### src/rtl/golden_nonce_reporter_if.sv
// rtl/golden_nonce_reporter_if.sv - hit input and golden-nonce output bundle for golden_nonce_reporter
interface golden_nonce_reporter_if #(
    parameter int NONCE_WIDTH = 60,
    parameter int FIFO_DEPTH  = 8
);
    logic                           rx_hit;
    logic [NONCE_WIDTH-1:0]         rx_hit_nonce;
    logic                           tx_golden_nonce_found;
    logic [NONCE_WIDTH-1:0]         tx_golden_nonce;
    logic [$clog2(FIFO_DEPTH):0]    fifo_level;
    logic [7:0]                     overflow_count;

    modport master (
        output rx_hit,
        output rx_hit_nonce,
        input  tx_golden_nonce_found,
        input  tx_golden_nonce,
        input  fifo_level,
        input  overflow_count
    );

    modport slave (
        input  rx_hit,
        input  rx_hit_nonce,
        output tx_golden_nonce_found,
        output tx_golden_nonce,
        output fifo_level,
        output overflow_count
    );
endinterface

### src/rtl/golden_nonce_reporter.sv
// rtl/golden_nonce_reporter.sv - queues hash-core hits and presents each as a held found/nonce pair
module golden_nonce_reporter #(
    parameter int NONCE_WIDTH = 60,
    parameter int FIFO_DEPTH  = 8,
    parameter int HOLD_CYCLES = 16777216,
    parameter int GAP_CYCLES  = 16777216
) (
    input  logic                    hash_clk,
    input  logic                    reset_n,
    golden_nonce_reporter_if.slave  bus
);
    localparam int PTR_W   = $clog2(FIFO_DEPTH);
    localparam int LVL_W   = PTR_W + 1;
    localparam int MAX_CYC = (HOLD_CYCLES > GAP_CYCLES) ? HOLD_CYCLES : GAP_CYCLES;
    localparam int CNT_W   = (MAX_CYC > 1) ? $clog2(MAX_CYC) : 1;

    localparam logic [CNT_W-1:0] HOLD_LOAD = CNT_W'(HOLD_CYCLES - 1);
    localparam logic [CNT_W-1:0] GAP_LOAD  = CNT_W'(GAP_CYCLES - 1);
    localparam logic [LVL_W-1:0] FULL_LVL  = LVL_W'(FIFO_DEPTH);

    typedef enum logic [1:0] {
        IDLE    = 2'd0,
        PRESENT = 2'd1,
        GAP     = 2'd2
    } state_t;

    logic [NONCE_WIDTH-1:0] mem [FIFO_DEPTH];
    logic [PTR_W-1:0]       wr_ptr;
    logic [PTR_W-1:0]       rd_ptr;
    logic [LVL_W-1:0]       level;
    logic [7:0]             ovf_count;
    state_t                 state;
    logic [CNT_W-1:0]       cnt;
    logic                   found;
    logic [NONCE_WIDTH-1:0] nonce;

    logic pop;
    logic push;
    logic drop;
    logic full;
    logic empty;

    // A pop frees a slot on the same edge, so a hit arriving while full is still accepted then.
    always_comb begin
        full  = (level == FULL_LVL);
        empty = (level == '0);
        pop   = (state == IDLE) && !empty;
        push  = bus.rx_hit && (!full || pop);
        drop  = bus.rx_hit && full && !pop;
    end

    always_ff @(posedge hash_clk) begin
        if (push) begin
            mem[wr_ptr] <= bus.rx_hit_nonce;
        end
    end

    always_ff @(posedge hash_clk or negedge reset_n) begin
        if (!reset_n) begin
            wr_ptr    <= '0;
            rd_ptr    <= '0;
            level     <= '0;
            ovf_count <= '0;
        end else begin
            if (push) begin
                wr_ptr <= wr_ptr + PTR_W'(1);
            end
            if (pop) begin
                rd_ptr <= rd_ptr + PTR_W'(1);
            end
            case ({push, pop})
                2'b10:   level <= level + LVL_W'(1);
                2'b01:   level <= level - LVL_W'(1);
                default: level <= level;
            endcase
            if (drop && (ovf_count != 8'hFF)) begin
                ovf_count <= ovf_count + 8'd1;
            end
        end
    end

    // Outputs come straight from flops so the slow-side sampler never sees a glitch.
    always_ff @(posedge hash_clk or negedge reset_n) begin
        if (!reset_n) begin
            state <= IDLE;
            cnt   <= '0;
            found <= 1'b0;
            nonce <= '0;
        end else begin
            case (state)
                IDLE: begin
                    found <= 1'b0;
                    if (!empty) begin
                        nonce <= mem[rd_ptr];
                        found <= 1'b1;
                        cnt   <= HOLD_LOAD;
                        state <= PRESENT;
                    end
                end
                PRESENT: begin
                    if (cnt == '0) begin
                        found <= 1'b0;
                        cnt   <= GAP_LOAD;
                        state <= GAP;
                    end else begin
                        cnt <= cnt - CNT_W'(1);
                    end
                end
                GAP: begin
                    found <= 1'b0;
                    if (cnt == '0) begin
                        state <= IDLE;
                    end else begin
                        cnt <= cnt - CNT_W'(1);
                    end
                end
                default: begin
                    found <= 1'b0;
                    cnt   <= '0;
                    state <= IDLE;
                end
            endcase
        end
    end

    assign bus.tx_golden_nonce_found = found;
    assign bus.tx_golden_nonce       = nonce;
    assign bus.fifo_level            = level;
    assign bus.overflow_count        = ovf_count;
endmodule

### src/flat_wrapper.sv
// flat-port wrapper written by rule: the top's interface ports become plain ports
module golden_nonce_reporter_flat 
#(
    parameter int NONCE_WIDTH = 60,
    parameter int FIFO_DEPTH  = 8,
    parameter int HOLD_CYCLES = 16777216,
    parameter int GAP_CYCLES  = 16777216
)
  (hash_clk, reset_n, bus_rx_hit, bus_rx_hit_nonce, bus_tx_golden_nonce_found, bus_tx_golden_nonce, bus_fifo_level, bus_overflow_count);
  golden_nonce_reporter_if #(.NONCE_WIDTH(NONCE_WIDTH), .FIFO_DEPTH(FIFO_DEPTH)) bus_i ();
  input  logic hash_clk;
  input  logic reset_n;
  input wire logic [$bits(bus_i.rx_hit)-1:0] bus_rx_hit;
  input wire logic [$bits(bus_i.rx_hit_nonce)-1:0] bus_rx_hit_nonce;
  output wire logic [$bits(bus_i.tx_golden_nonce_found)-1:0] bus_tx_golden_nonce_found;
  output wire logic [$bits(bus_i.tx_golden_nonce)-1:0] bus_tx_golden_nonce;
  output wire logic [$bits(bus_i.fifo_level)-1:0] bus_fifo_level;
  output wire logic [$bits(bus_i.overflow_count)-1:0] bus_overflow_count;
  assign bus_i.rx_hit = bus_rx_hit;
  assign bus_i.rx_hit_nonce = bus_rx_hit_nonce;
  assign bus_tx_golden_nonce_found = bus_i.tx_golden_nonce_found;
  assign bus_tx_golden_nonce = bus_i.tx_golden_nonce;
  assign bus_fifo_level = bus_i.fifo_level;
  assign bus_overflow_count = bus_i.overflow_count;
  golden_nonce_reporter #(.NONCE_WIDTH(NONCE_WIDTH), .FIFO_DEPTH(FIFO_DEPTH), .HOLD_CYCLES(HOLD_CYCLES), .GAP_CYCLES(GAP_CYCLES)) u_core (.hash_clk(hash_clk), .reset_n(reset_n), .bus(bus_i));
endmodule
### config.mk
export PLATFORM = ihp-sg13g2
export DESIGN_NAME = golden_nonce_reporter_flat
export DESIGN_NICKNAME = d
export VERILOG_FILES = /design/src/rtl/golden_nonce_reporter_if.sv /design/src/rtl/golden_nonce_reporter.sv /design/src/flat_wrapper.sv
export SDC_FILE = /design/constraint.sdc
export NUM_CORES = 1
export LEC_CHECK = 0
export BUFFER_PORTS_ARGS = -buffer_cell sg13g2_buf_4
export CAP_MARGIN = 20
export CORE_UTILIZATION = 34
export DETAILED_ROUTE_END_ITERATION = 7
export SYNTH_ARGS = -nofsm -noshare
export SYNTH_HDL_FRONTEND = slang
export SYNTH_SLANG_ARGS = --single-unit
export TNS_END_PERCENT = 30
### constraint.sdc
create_clock -name hash_clk -period 1.7 [get_ports hash_clk]
set_input_delay 0.17 -clock hash_clk [delete_from_list [all_inputs] [get_ports hash_clk]]
set_output_delay 0.17 -clock hash_clk [all_outputs]
set_load 0.03 [all_outputs]
==> impl_metrics.py, run 1 <==
metrics = {
    "finish": {
        "layout_commonest_cell": "dfrbpq_1",
        "layout-drive-gt1-share": 0.134,
        "diodes": 0,
        "final_cell_mix": "585 x dfrbpq_1, 484 x mux2_1, 480 x tiehi",
        "fillers": 8234,
        "post-route-cell-area_um2": 60400,
        "seq_area_um2": 28700,
        "area_growth_pct": 21.9,
        "multi_input_area_um2": 18000,
        "nNetsFinal": 2796,
    },
    "die": {
        "core-area_um2": 144000,
        "die_x_um": 417,
        "initial_utilization": 0.344,
        "placementRows": 100,
        "die_h_um": 417,
        "die_area_um2": 174000,
        "ios": 136,
        "tap_cells": 0,
    },
    "setup_path": {
        "crit_path_end_kind": "flop",
        "cp_data_arrival_time_ns": 1.79,
        "critical_path_class": "reg2reg",
        "cp_slowest_cell": "mux2_1",
        "required_ns": 1.92,
        "critPathMaxFanout": 7,
        "path_cells": "o21ai_1 -> o21ai_1 -> nand2b_2 -> buf_1 -> nor3_1 -> buf_2 -> buf_8 -> buf_2 -> mux2_1",
        "crit_path_max_incr_delay_ns": 0.19,
        "start_kind": "flop",
    },
    "synth": {
        "synth-seq-cells": 585,
        "ys_seq_area_frac": 0.578,
        "synth_top_flop_cell": "dfrbpq_1",
        "synth_area_um2": 49600,
        "yosys.cell_types.count": 41,
        "syn_area_per_cell_um2": 25.8,
        "syn_inst": 1921,
        "synth.yosys.warnings": 1,
    },
    "drt": {
        "wl_per_cell_um": 32.9,
        "viasPerCell": 5.95,
        "wl_mm": 90.0,
        "dr.pass1.iters": 4,
        "vias": 16296,
        "detail-route-antenna-nets": 0,
        "drc": 0,
        "dr.first_iter.drc_count": 742,
    },
    "clocking": {
        "root_buffer": "buf_16",
        "cts.sinks": 585,
        "clockBufferDepth": 3,
        "path_clk_slew_ns": 0.03,
        "clk_latency_ns": 0.35,
        "h-tree-depth": 4,
        "numCtsBuffers": 91,
        "cts_tree": "done",
    },
    "global_route": {
        "grt_max_degree": 17,
        "antenna_found_initial": 0,
        "grt.total_usage": 0.0673,
        "first_global_vias": 18124,
        "grt_pass1_wl_mm": 137,
        "overflow": 0,
    },
    "hold_path": {
        "hold_class": "in2reg",
    },
    "timing": {
        "drv_slew": 0,
        "rsz0062_at_grt": "yes",
        "min_period_ns": 1.57,
        "setup_slack_ns": 0.133,
        "slew_headroom": 0.860,
        "holdWs_ns": 0.0608,
        "fin_crit_sh": 0.922,
        "setup_violations": 0,
        "finClkSkew_ns": 0.0129,
        "drv_fanout": 1,
        "tns_ns": 0,
        "max_freq_mhz": 638,
        "hold_viol": 0,
        "worstMarginPinSlew_ns": 0.350,
    },
    "placement": {
        "hpwl_mm": 66.6,
        "place_congestion": 0.466,
        "place_ws_ns": -0.0339,
        "place_area_um2": 54900,
        "port_buffers": 135,
    },
    "power": {
        "cellLeakagePower_nw": 5710,
        "max-vdd-ir-drop_mv": 8.38,
        "p_per_area_nw_per_um2": 855,
    },
    "job": {
        "drv_cap": 0,
    },
    "status": {
        "status": "finished, violations left",
        "violations": "max-fanout violations",
    },
}
==> registers in the layout (all words and copies together), names as in the netlist, 2 cells and up <==
| name | count |
|---|---|
| u_core.mem | 480 |
| u_core.bus.tx_golden_nonce | 60 |
| u_core.cnt | 24 |
| u_core.bus.overflow_count | 8 |
| u_core.bus.fifo_level | 4 |
| u_core.rd_ptr | 3 |
| u_core.wr_ptr | 3 |
| u_core.state | 2 |
==> worst max-delay path: cells and delay by family (launching register included) <==
family                 cells  cell delay [ns]
DFF                        1             0.18
buffers and inverters      4             0.55
and+or+nand+nor            2             0.29
muxes                      1             0.19
AOI/OAI and AO/OA          2             0.23
==> power breakdown <==
part	total, mW	internal, mW	switching (mW)
clock	12.6	8.37	4.25
combinational	9.96	6.44	3.52
sequential	29.1	26.9	2.19
total	51.6	41.7	9.97
==> logic make-up (layout without fill, tap and decap cells) <==
group	count (synthesis)	after routing	share of synthesized area
buffers and inverters	244	583	0.0594
XOR/XNOR	15	15	0.00439
other	1	480	0.000146
AND/OR/NAND/NOR	282	282	0.0523
AO/OA/AOI/OAI	190	190	0.0365
multiplexers	604	604	0.269
flip-flops	585	585	0.578
==> synthesized netlist by cell type (3+ instances only) <==
cell        n  area share
a21o_1      5      0.0013
a21oi_1   140       0.026
a221oi_1   10      0.0029
a22oi_1     5      0.0011
and2_1      3     0.00055
and3_1      4      0.0010
and4_1      3     0.00088
buf_1     100       0.015
buf_2      41      0.0075
buf_4      31      0.0091
buf_8      53       0.025
dfrbpq_1  585        0.58
inv_1      17      0.0019
mux2_1    484        0.18
mux4_1    120       0.092
nand2_1    18      0.0026
nand2b_1    8      0.0015
nand3_1    25      0.0046
nand3b_1    3     0.00077
nand4_1    16      0.0035
nor2_1     83       0.012
nor2b_1    67       0.012
nor3_1     16      0.0029
nor3_2      3     0.00099
nor4_1      5      0.0011
nor4_2      4      0.0018
o21ai_1    29      0.0053
or2_1       7      0.0013
or3_1       7      0.0018
or4_1       4      0.0012
xnor2_1    11      0.0032
xor2_1      4      0.0012
==> metal layers <==
metal / routed length [µm] / global-route usage / vias to the layer above
Metal1: - / - / 8649
Metal3: 40200 / 0.111 / 169
Metal4: 864 / 0.0000958 / 0
Metal2: 48900 / 0.162 / 7478
Metal5: 0 / 0 / -
==> metrics by stage <==
step | cells | utilization | total power, mW
after detailed placement | 2578 | 0.381 | 39.1
final | 2739 | 0.419 | 51.6
after CTS | 2735 | 0.418 | 51.9
after global routing | 2739 | 0.419 | 53.7
after global placement | 2578 | 0.381 | 38.7
after floorplan | 2400 | - | 36.4
==> layout make-up <==
type                    instances  area share
flip-flops and latches        585       0.474
multi-input cells            1091       0.298
clock buffers                  98      0.0736
inverters                      18     0.00165
repair buffers                466      0.0946
clock inverters                 1   0.0000901
tie cells                     480      0.0577
==> repair_timing <==
| action | 4_1_cts | 5_1_grt |
|---|---|---|
| resized for setup | 1 | 18 |
| hold buffers | 58 | 0 |
| setup endpoints to repair | 21 | 218 |
| pin swaps | 0 | 1 |
| setup buffers | 0 | 4 |
| endpoints found under the hold margin | 383 | 0 |
| gates cloned | 0 | 0 |
==> worst paths after layout <==
kind	startpoint	to	slack (ns)	cells past startpoint
max	u_core.state[1]	u_core.mem[2][34]	0.13	9
min	bus_rx_hit_nonce[3]	u_core.mem[7][3]	0.06	2
max reg2reg	u_core.state[1]	u_core.mem[2][34]	0.13	9
min reg2reg	u_core.wr_ptr[0]	u_core.wr_ptr[0]	0.28	1
max in group asynchronous	reset_n	u_core.bus.tx_golden_nonce[6]	1.05	4
min in group asynchronous	reset_n	u_core.bus.overflow_count[4]	0.19	2
Note: power is estimated with default switching activity, not from simulation.
==> inputs of run 2 (changes only) <==
--- a/config.mk
+++ b/config.mk
@@ -9,6 +9,8 @@
 export CAP_MARGIN = 20
 export CORE_UTILIZATION = 34
 export DETAILED_ROUTE_END_ITERATION = 7
+export HOLD_SLACK_MARGIN = 0.12
+export RECOVER_POWER = 100
 export SYNTH_ARGS = -nofsm -noshare
 export SYNTH_HDL_FRONTEND = slang
 export SYNTH_SLANG_ARGS = --single-unit
==> run 2 against run 1 <==
Compared with the run above:
- the flow still finishes with violations (max-fanout violations)
- clock-buffer cell count stayed put
- die area stayed put
- final cell count is 0.15% higher
- largest cell class unchanged
- sequential power hardly changed
==> impl_metrics.py, run 2 (synthesis results as in run 1) <==
metrics = {
    "finish": {
        "largest_register": "u_core.mem",
        "multi_input_area_um2": 18000,
        "area_growth_pct": 20.9,
        "seq_area_um2": 28700,
        "final_core_util": 0.415,
        "fillers": 8278,
        "layout-drive-gt1-share": 0.106,
        "diodes": 0,
        "post-route-cell-area_um2": 59900,
        "nNetsFinal": 2800,
        "layout_commonest_cell": "dfrbpq_1",
        "largest_reg_flops": 480,
        "final_cell_mix": "585 x dfrbpq_1, 484 x mux2_1, 480 x tiehi",
    },
    "timing": {
        "min_period_ns": 1.57,
        "fin_crit_sh": 0.926,
        "worstMarginPinSlew_ns": 0.364,
        "hold_viol": 0,
        "rsz0062_at_grt": "yes",
        "slew_headroom": 0.855,
        "drv_fanout": 1,
        "setup_violations": 0,
        "finClkSkew_ns": 0.0138,
        "tns_ns": 0,
        "max_freq_mhz": 635,
        "drv_slew": 0,
    },
    "power": {
        "p_total_mw": 51.5,
        "p_per_area_nw_per_um2": 859,
        "max-vdd-ir-drop_mv": 8.38,
        "cellLeakagePower_nw": 5720,
    },
    "placement": {
        "port_buffers": 135,
        "place_congestion": 0.466,
        "place_area_um2": 54900,
        "hpwl_mm": 66.6,
    },
    "drt": {
        "wl_metal4_um": 885,
        "top_layer_used": "Metal4",
        "drc": 0,
        "metal3_length_mm": 40.2,
        "wl_per_cell_um": 32.8,
        "wl_metal2_mm": 48.9,
        "dr.first_iter.drc_count": 762,
        "wl_mm": 90.0,
        "dr.pass1.iters": 5,
        "detail-route-antenna-nets": 0,
        "vias": 16309,
        "viasPerCell": 5.95,
    },
    "setup_path": {
        "path_cells": "o21ai_1 -> o21ai_1 -> nand2b_2 -> buf_1 -> nor3_1 -> buf_2 -> buf_8 -> buf_2 -> mux2_1",
        "reg2reg_depth": 9,
        "cp_slowest_cell": "mux2_1",
        "crit_path_end_kind": "flop",
        "critical_path_class": "reg2reg",
        "crit_path_max_incr_delay_ns": 0.19,
        "critPathMaxFanout": 7,
        "start_kind": "flop",
        "required_ns": 1.92,
        "cp_data_arrival_time_ns": 1.80,
    },
    "die": {
        "die_h_um": 417,
        "ios": 136,
        "placementRows": 100,
        "die_x_um": 417,
        "tap_cells": 0,
        "die_area_um2": 174000,
        "initial_utilization": 0.344,
        "core-area_um2": 144000,
    },
    "global_route": {
        "antenna_found_initial": 0,
        "grt.total_usage": 0.0673,
        "first_global_vias": 18141,
        "grt_max_degree": 17,
        "grt_pass1_wl_mm": 137,
        "overflow": 0,
    },
    "job": {
        "drv_cap": 0,
    },
    "clocking": {
        "clockBufferDepth": 3,
        "cts_tree": "done",
        "path_clk_slew_ns": 0.03,
        "clk_latency_ns": 0.35,
        "h-tree-depth": 4,
        "numCtsBuffers": 91,
        "cts.sinks": 585,
        "root_buffer": "buf_16",
    },
    "hold_path": {
        "hold_class": "reg2reg",
        "min_path_cells": 1,
    },
    "status": {
        "status": "finished, violations left",
        "violations": "max-fanout violations",
    },
}
[run 2: where the power goes]
| group | total (mW) | switching [mW] | internal, mW |
|---|---|---|---|
| sequential | 29.0 | 2.18 | 26.9 |
| combinational | 9.80 | 3.52 | 6.28 |
| clock | 12.6 | 4.25 | 8.37 |
| total | 51.5 | 9.95 | 41.5 |
[run 2: path summary, 6_finish.rpt]
path | from | end | slack, ns
setup / recovery | u_core.state[1] | u_core.mem[2][34] | 0.13
hold / removal | u_core.wr_ptr[0] | u_core.wr_ptr[0] | 0.28
setup reg to reg | u_core.state[1] | u_core.mem[2][34] | 0.13
hold reg to reg | u_core.wr_ptr[0] | u_core.wr_ptr[0] | 0.28
max in group asynchronous | reset_n | u_core.bus.tx_golden_nonce[6] | 0.32
min in group asynchronous | reset_n | u_core.state[1] | 0.81
[run 2: area by class of cell]
type,count,area share
Clock buffer,98,0.0742
Clock inverter,1,0.0000908
Timing Repair Buffer,470,0.0871
Inverter,18,0.00167
Sequential cell,585,0.478
Multi-Input combinational cell,1091,0.301
Tie cell,480,0.0581
[run 2: repair_timing]
| item | in CTS | in global routing |
|---|---|---|
| hold buffers | 62 | 0 |
| gates resized for setup | 1 | 18 |
| endpoints found under the setup margin | 21 | 218 |
| pin swaps | 0 | 1 |
| cloned | 0 | 0 |
| hold endpoints to repair | 486 | 0 |
| setup buffers | 0 | 4 |
[run 2: per-stage QoR]
| stage | setup slack [ns] | cells | hold slack, ns |
|---|---|---|---|
| 2_1_floorplan | 0.279 | 2400 | 0.260 |
| 3_3_place_gp | -0.0319 | 2578 | 0.277 |
| 3_5_place_dp | -0.0339 | 2578 | 0.278 |
| 4_1_cts | 0.0229 | 2739 | 0.279 |
| 5_1_grt | -0.00331 | 2743 | 0.309 |
| 6_report | 0.126 | 2743 | 0.280 |
[run 2: routing by layer]
metal,up-vias,GRT usage
Metal1,8657,-
Metal3,153,0.111
Metal4,0,0.0000958
Metal5,-,0
Metal2,7499,0.162
[run 2: worst max-delay path: cells and delay by family (launching register included)]
kind / cells / cell delay (ns)
AND/OR/NAND/NOR: 2 / 0.30
AO/OA/AOI/OAI: 2 / 0.24
flip-flops: 1 / 0.18
multiplexers: 1 / 0.19
buffers and inverters: 4 / 0.55
==> inputs of run 3 (changes only) <==
--- a/config.mk
+++ b/config.mk
@@ -6,11 +6,10 @@
 export NUM_CORES = 1
 export LEC_CHECK = 0
 export BUFFER_PORTS_ARGS = -buffer_cell sg13g2_buf_4
-export CAP_MARGIN = 20
 export CORE_UTILIZATION = 34
 export DETAILED_ROUTE_END_ITERATION = 7
 export HOLD_SLACK_MARGIN = 0.12
-export RECOVER_POWER = 100
+export SETUP_SLACK_MARGIN = 0.5
 export SYNTH_ARGS = -nofsm -noshare
 export SYNTH_HDL_FRONTEND = slang
 export SYNTH_SLANG_ARGS = --single-unit
==> run 3 against run 2 <==
Compared with the run above:
- the run still ends with max-fanout violations unresolved
- global-route usage is 0.11 points lower
- first-iteration DRC count is 14% lower
- core utilization is 2.4 points higher
- power is 2.6% higher
- non-clock buffer count is 46 higher
- via count is 2.0% higher
- clock power hardly changed
- final area is 5.8% higher
- critical path type unchanged
- critical endpoint is now u_core.cnt[16]
- largest cell class unchanged
==> impl_metrics.py, run 3 (synthesis results as in run 1) <==
metrics = {
    "finish": {
        "final_cell_mix": "577 x dfrbpq_1, 484 x mux2_1, 480 x tiehi",
        "largest_reg_flops": 480,
        "fillers": 7964,
        "layout_commonest_cell": "dfrbpq_1",
        "area_growth_pct": 27.9,
        "diodes": 0,
        "layout-drive-gt1-share": 0.167,
        "finalNonFillerCells": 2789,
        "largest_register": "u_core.mem",
        "nNetsFinal": 2846,
    },
    "timing": {
        "slew_headroom": 0.863,
        "setup_slack_ns": 0.293,
        "drv_slew": 0,
        "setup_violations": 0,
        "finClkSkew_ns": 0.0142,
        "hold_viol": 0,
        "drv_fanout": 1,
        "max_freq_mhz": 711,
        "fin_crit_sh": 0.828,
        "rsz0062_at_grt": "yes",
        "worstMarginPinSlew_ns": 0.344,
        "min_period_ns": 1.41,
        "tns_ns": 0,
    },
    "drt": {
        "wl_per_cell_um": 32.5,
        "wl_metal4_mm": 1.03,
        "wl_mm": 90.6,
        "dr.pass1.iters": 4,
        "dr.first_iter.drc_count": 653,
        "wl_metal2_mm": 49.1,
        "viasPerCell": 5.97,
        "metal3_length_mm": 40.5,
        "vias": 16642,
        "drc": 0,
        "detail-route-antenna-nets": 0,
    },
    "die": {
        "die_h_um": 417,
        "die_area_um2": 174000,
        "die_x_um": 417,
        "ios": 136,
        "initial_utilization": 0.344,
        "core-area_um2": 144000,
        "tap_cells": 0,
        "placementRows": 100,
    },
    "setup_path": {
        "critical_path_class": "reg2reg",
        "start_kind": "flop",
        "path_cells": "or4_1 -> nor3_2 -> buf_1 -> nand3_1 -> buf_4 -> and2_1 -> a221oi_1",
        "required_ns": 1.89,
        "crit_path_max_incr_delay_ns": 0.24,
        "reg2reg_depth": 7,
        "critPathMaxFanout": 6,
        "cp_slowest_cell": "or4_1",
        "cp_data_arrival_time_ns": 1.60,
        "crit_path_end_kind": "flop",
    },
    "status": {
        "violations": "max-fanout violations",
        "status": "finished, violations left",
    },
    "global_route": {
        "first_global_vias": 18187,
        "grt_max_degree": 17,
        "grt.total_usage": 0.0663,
        "overflow": 0,
        "grt_pass1_wl_mm": 136,
        "antenna_found_initial": 0,
    },
    "hold_path": {
        "hold_class": "in2async",
    },
    "clocking": {
        "clk_latency_ns": 0.34,
        "cts_tree": "done",
        "cts.sinks": 585,
        "h-tree-depth": 4,
        "clockBufferDepth": 3,
        "path_clk_slew_ns": 0.03,
        "root_buffer": "buf_16",
        "numCtsBuffers": 91,
    },
    "power": {
        "p_total_mw": 52.8,
        "p_per_area_nw_per_um2": 832,
        "max-vdd-ir-drop_mv": 34.5,
        "cellLeakagePower_nw": 5640,
    },
    "placement": {
        "hpwl_mm": 65.7,
        "port_buffers": 135,
        "place_ws_ns": 0.0557,
        "dpl.cell_count": 2547,
        "place_congestion": 0.469,
    },
    "job": {
        "drv_cap": 0,
    },
}
-- run 3: cell count changes in the layout (fill, tap and decap cells not counted), moves of 8 or more --
cell      change
buf_1       -105
buf_4        +61
buf_8        +33
dfrbpq_1      -8
dfrbpq_2      +8
buf_16       +55
-- run 3: report_power, final --
| part | internal, mW | switching [mW] | total [mW] |
|---|---|---|---|
| combinational | 7.46 | 3.76 | 11.2 |
| clock | 8.37 | 4.17 | 12.5 |
| sequential | 26.9 | 2.16 | 29.0 |
| total | 42.7 | 10.1 | 52.8 |
-- run 3: worst paths after layout --
path | start | to | slack [ns]
worst max-delay path | u_core.cnt[1] | u_core.cnt[16] | 0.29
worst min-delay path | reset_n | u_core.bus.tx_golden_nonce[59] | 0.19
worst max register to register | u_core.cnt[1] | u_core.cnt[16] | 0.29
worst min register to register | u_core.wr_ptr[0] | u_core.wr_ptr[0] | 0.29
max in group asynchronous | reset_n | u_core.bus.tx_golden_nonce[49] | 1.08
min in group hash_clk | u_core.wr_ptr[0] | u_core.wr_ptr[0] | 0.29
-- run 3: stage by stage --
| stage | area (µm²) | hold WS [ns] | utilization |
|---|---|---|---|
| 2_1_floorplan | 53600 | 0.260 | - |
| 3_3_place_gp | 54900 | 0.270 | 0.381 |
| 3_5_place_dp | 54900 | 0.274 | 0.381 |
| 4_1_cts | 61800 | 0.0209 | 0.429 |
| 5_1_grt | 63400 | 0.123 | 0.440 |
| 6_report | 63400 | 0.193 | 0.440 |
-- run 3: area by class of cell --
type	count	area (µm²)	area share
flip-flops and latches	585	28700	0.452
multi-input cells	1091	18100	0.285
repair buffers	516	8630	0.136
clock buffers	98	4450	0.0701
tie cells	480	3480	0.0549
inverters	18	102	0.00160
clock inverters	1	5.44	0.0000858
-- run 3: routing by layer --
metal,vias up,part of all wire,GRT usage
Metal1,8754,-,-
Metal2,7690,0.54,0.158
Metal3,196,0.45,0.111
Metal4,2,0.011,0.000311
Metal5,-,0.000033,0
-- run 3: critical path: cells and delay by family, from the launching register on --
kind | cells | cell delay, ns
buffers and inverters | 2 | 0.24
AOI/OAI and AO/OA | 1 | 0.14
DFF | 1 | 0.22
and+or+nand+nor | 4 | 0.65
-- run 3: timing repair --
item / 4_1_cts / 5_1_grt
resized for setup: 112 / 119
hold buffers: 60 / 1
setup buffers: 35 / 47
pin swaps: 11 / 34
endpoints found under the setup margin: 580 / 583
endpoints found under the hold margin: 483 / 8
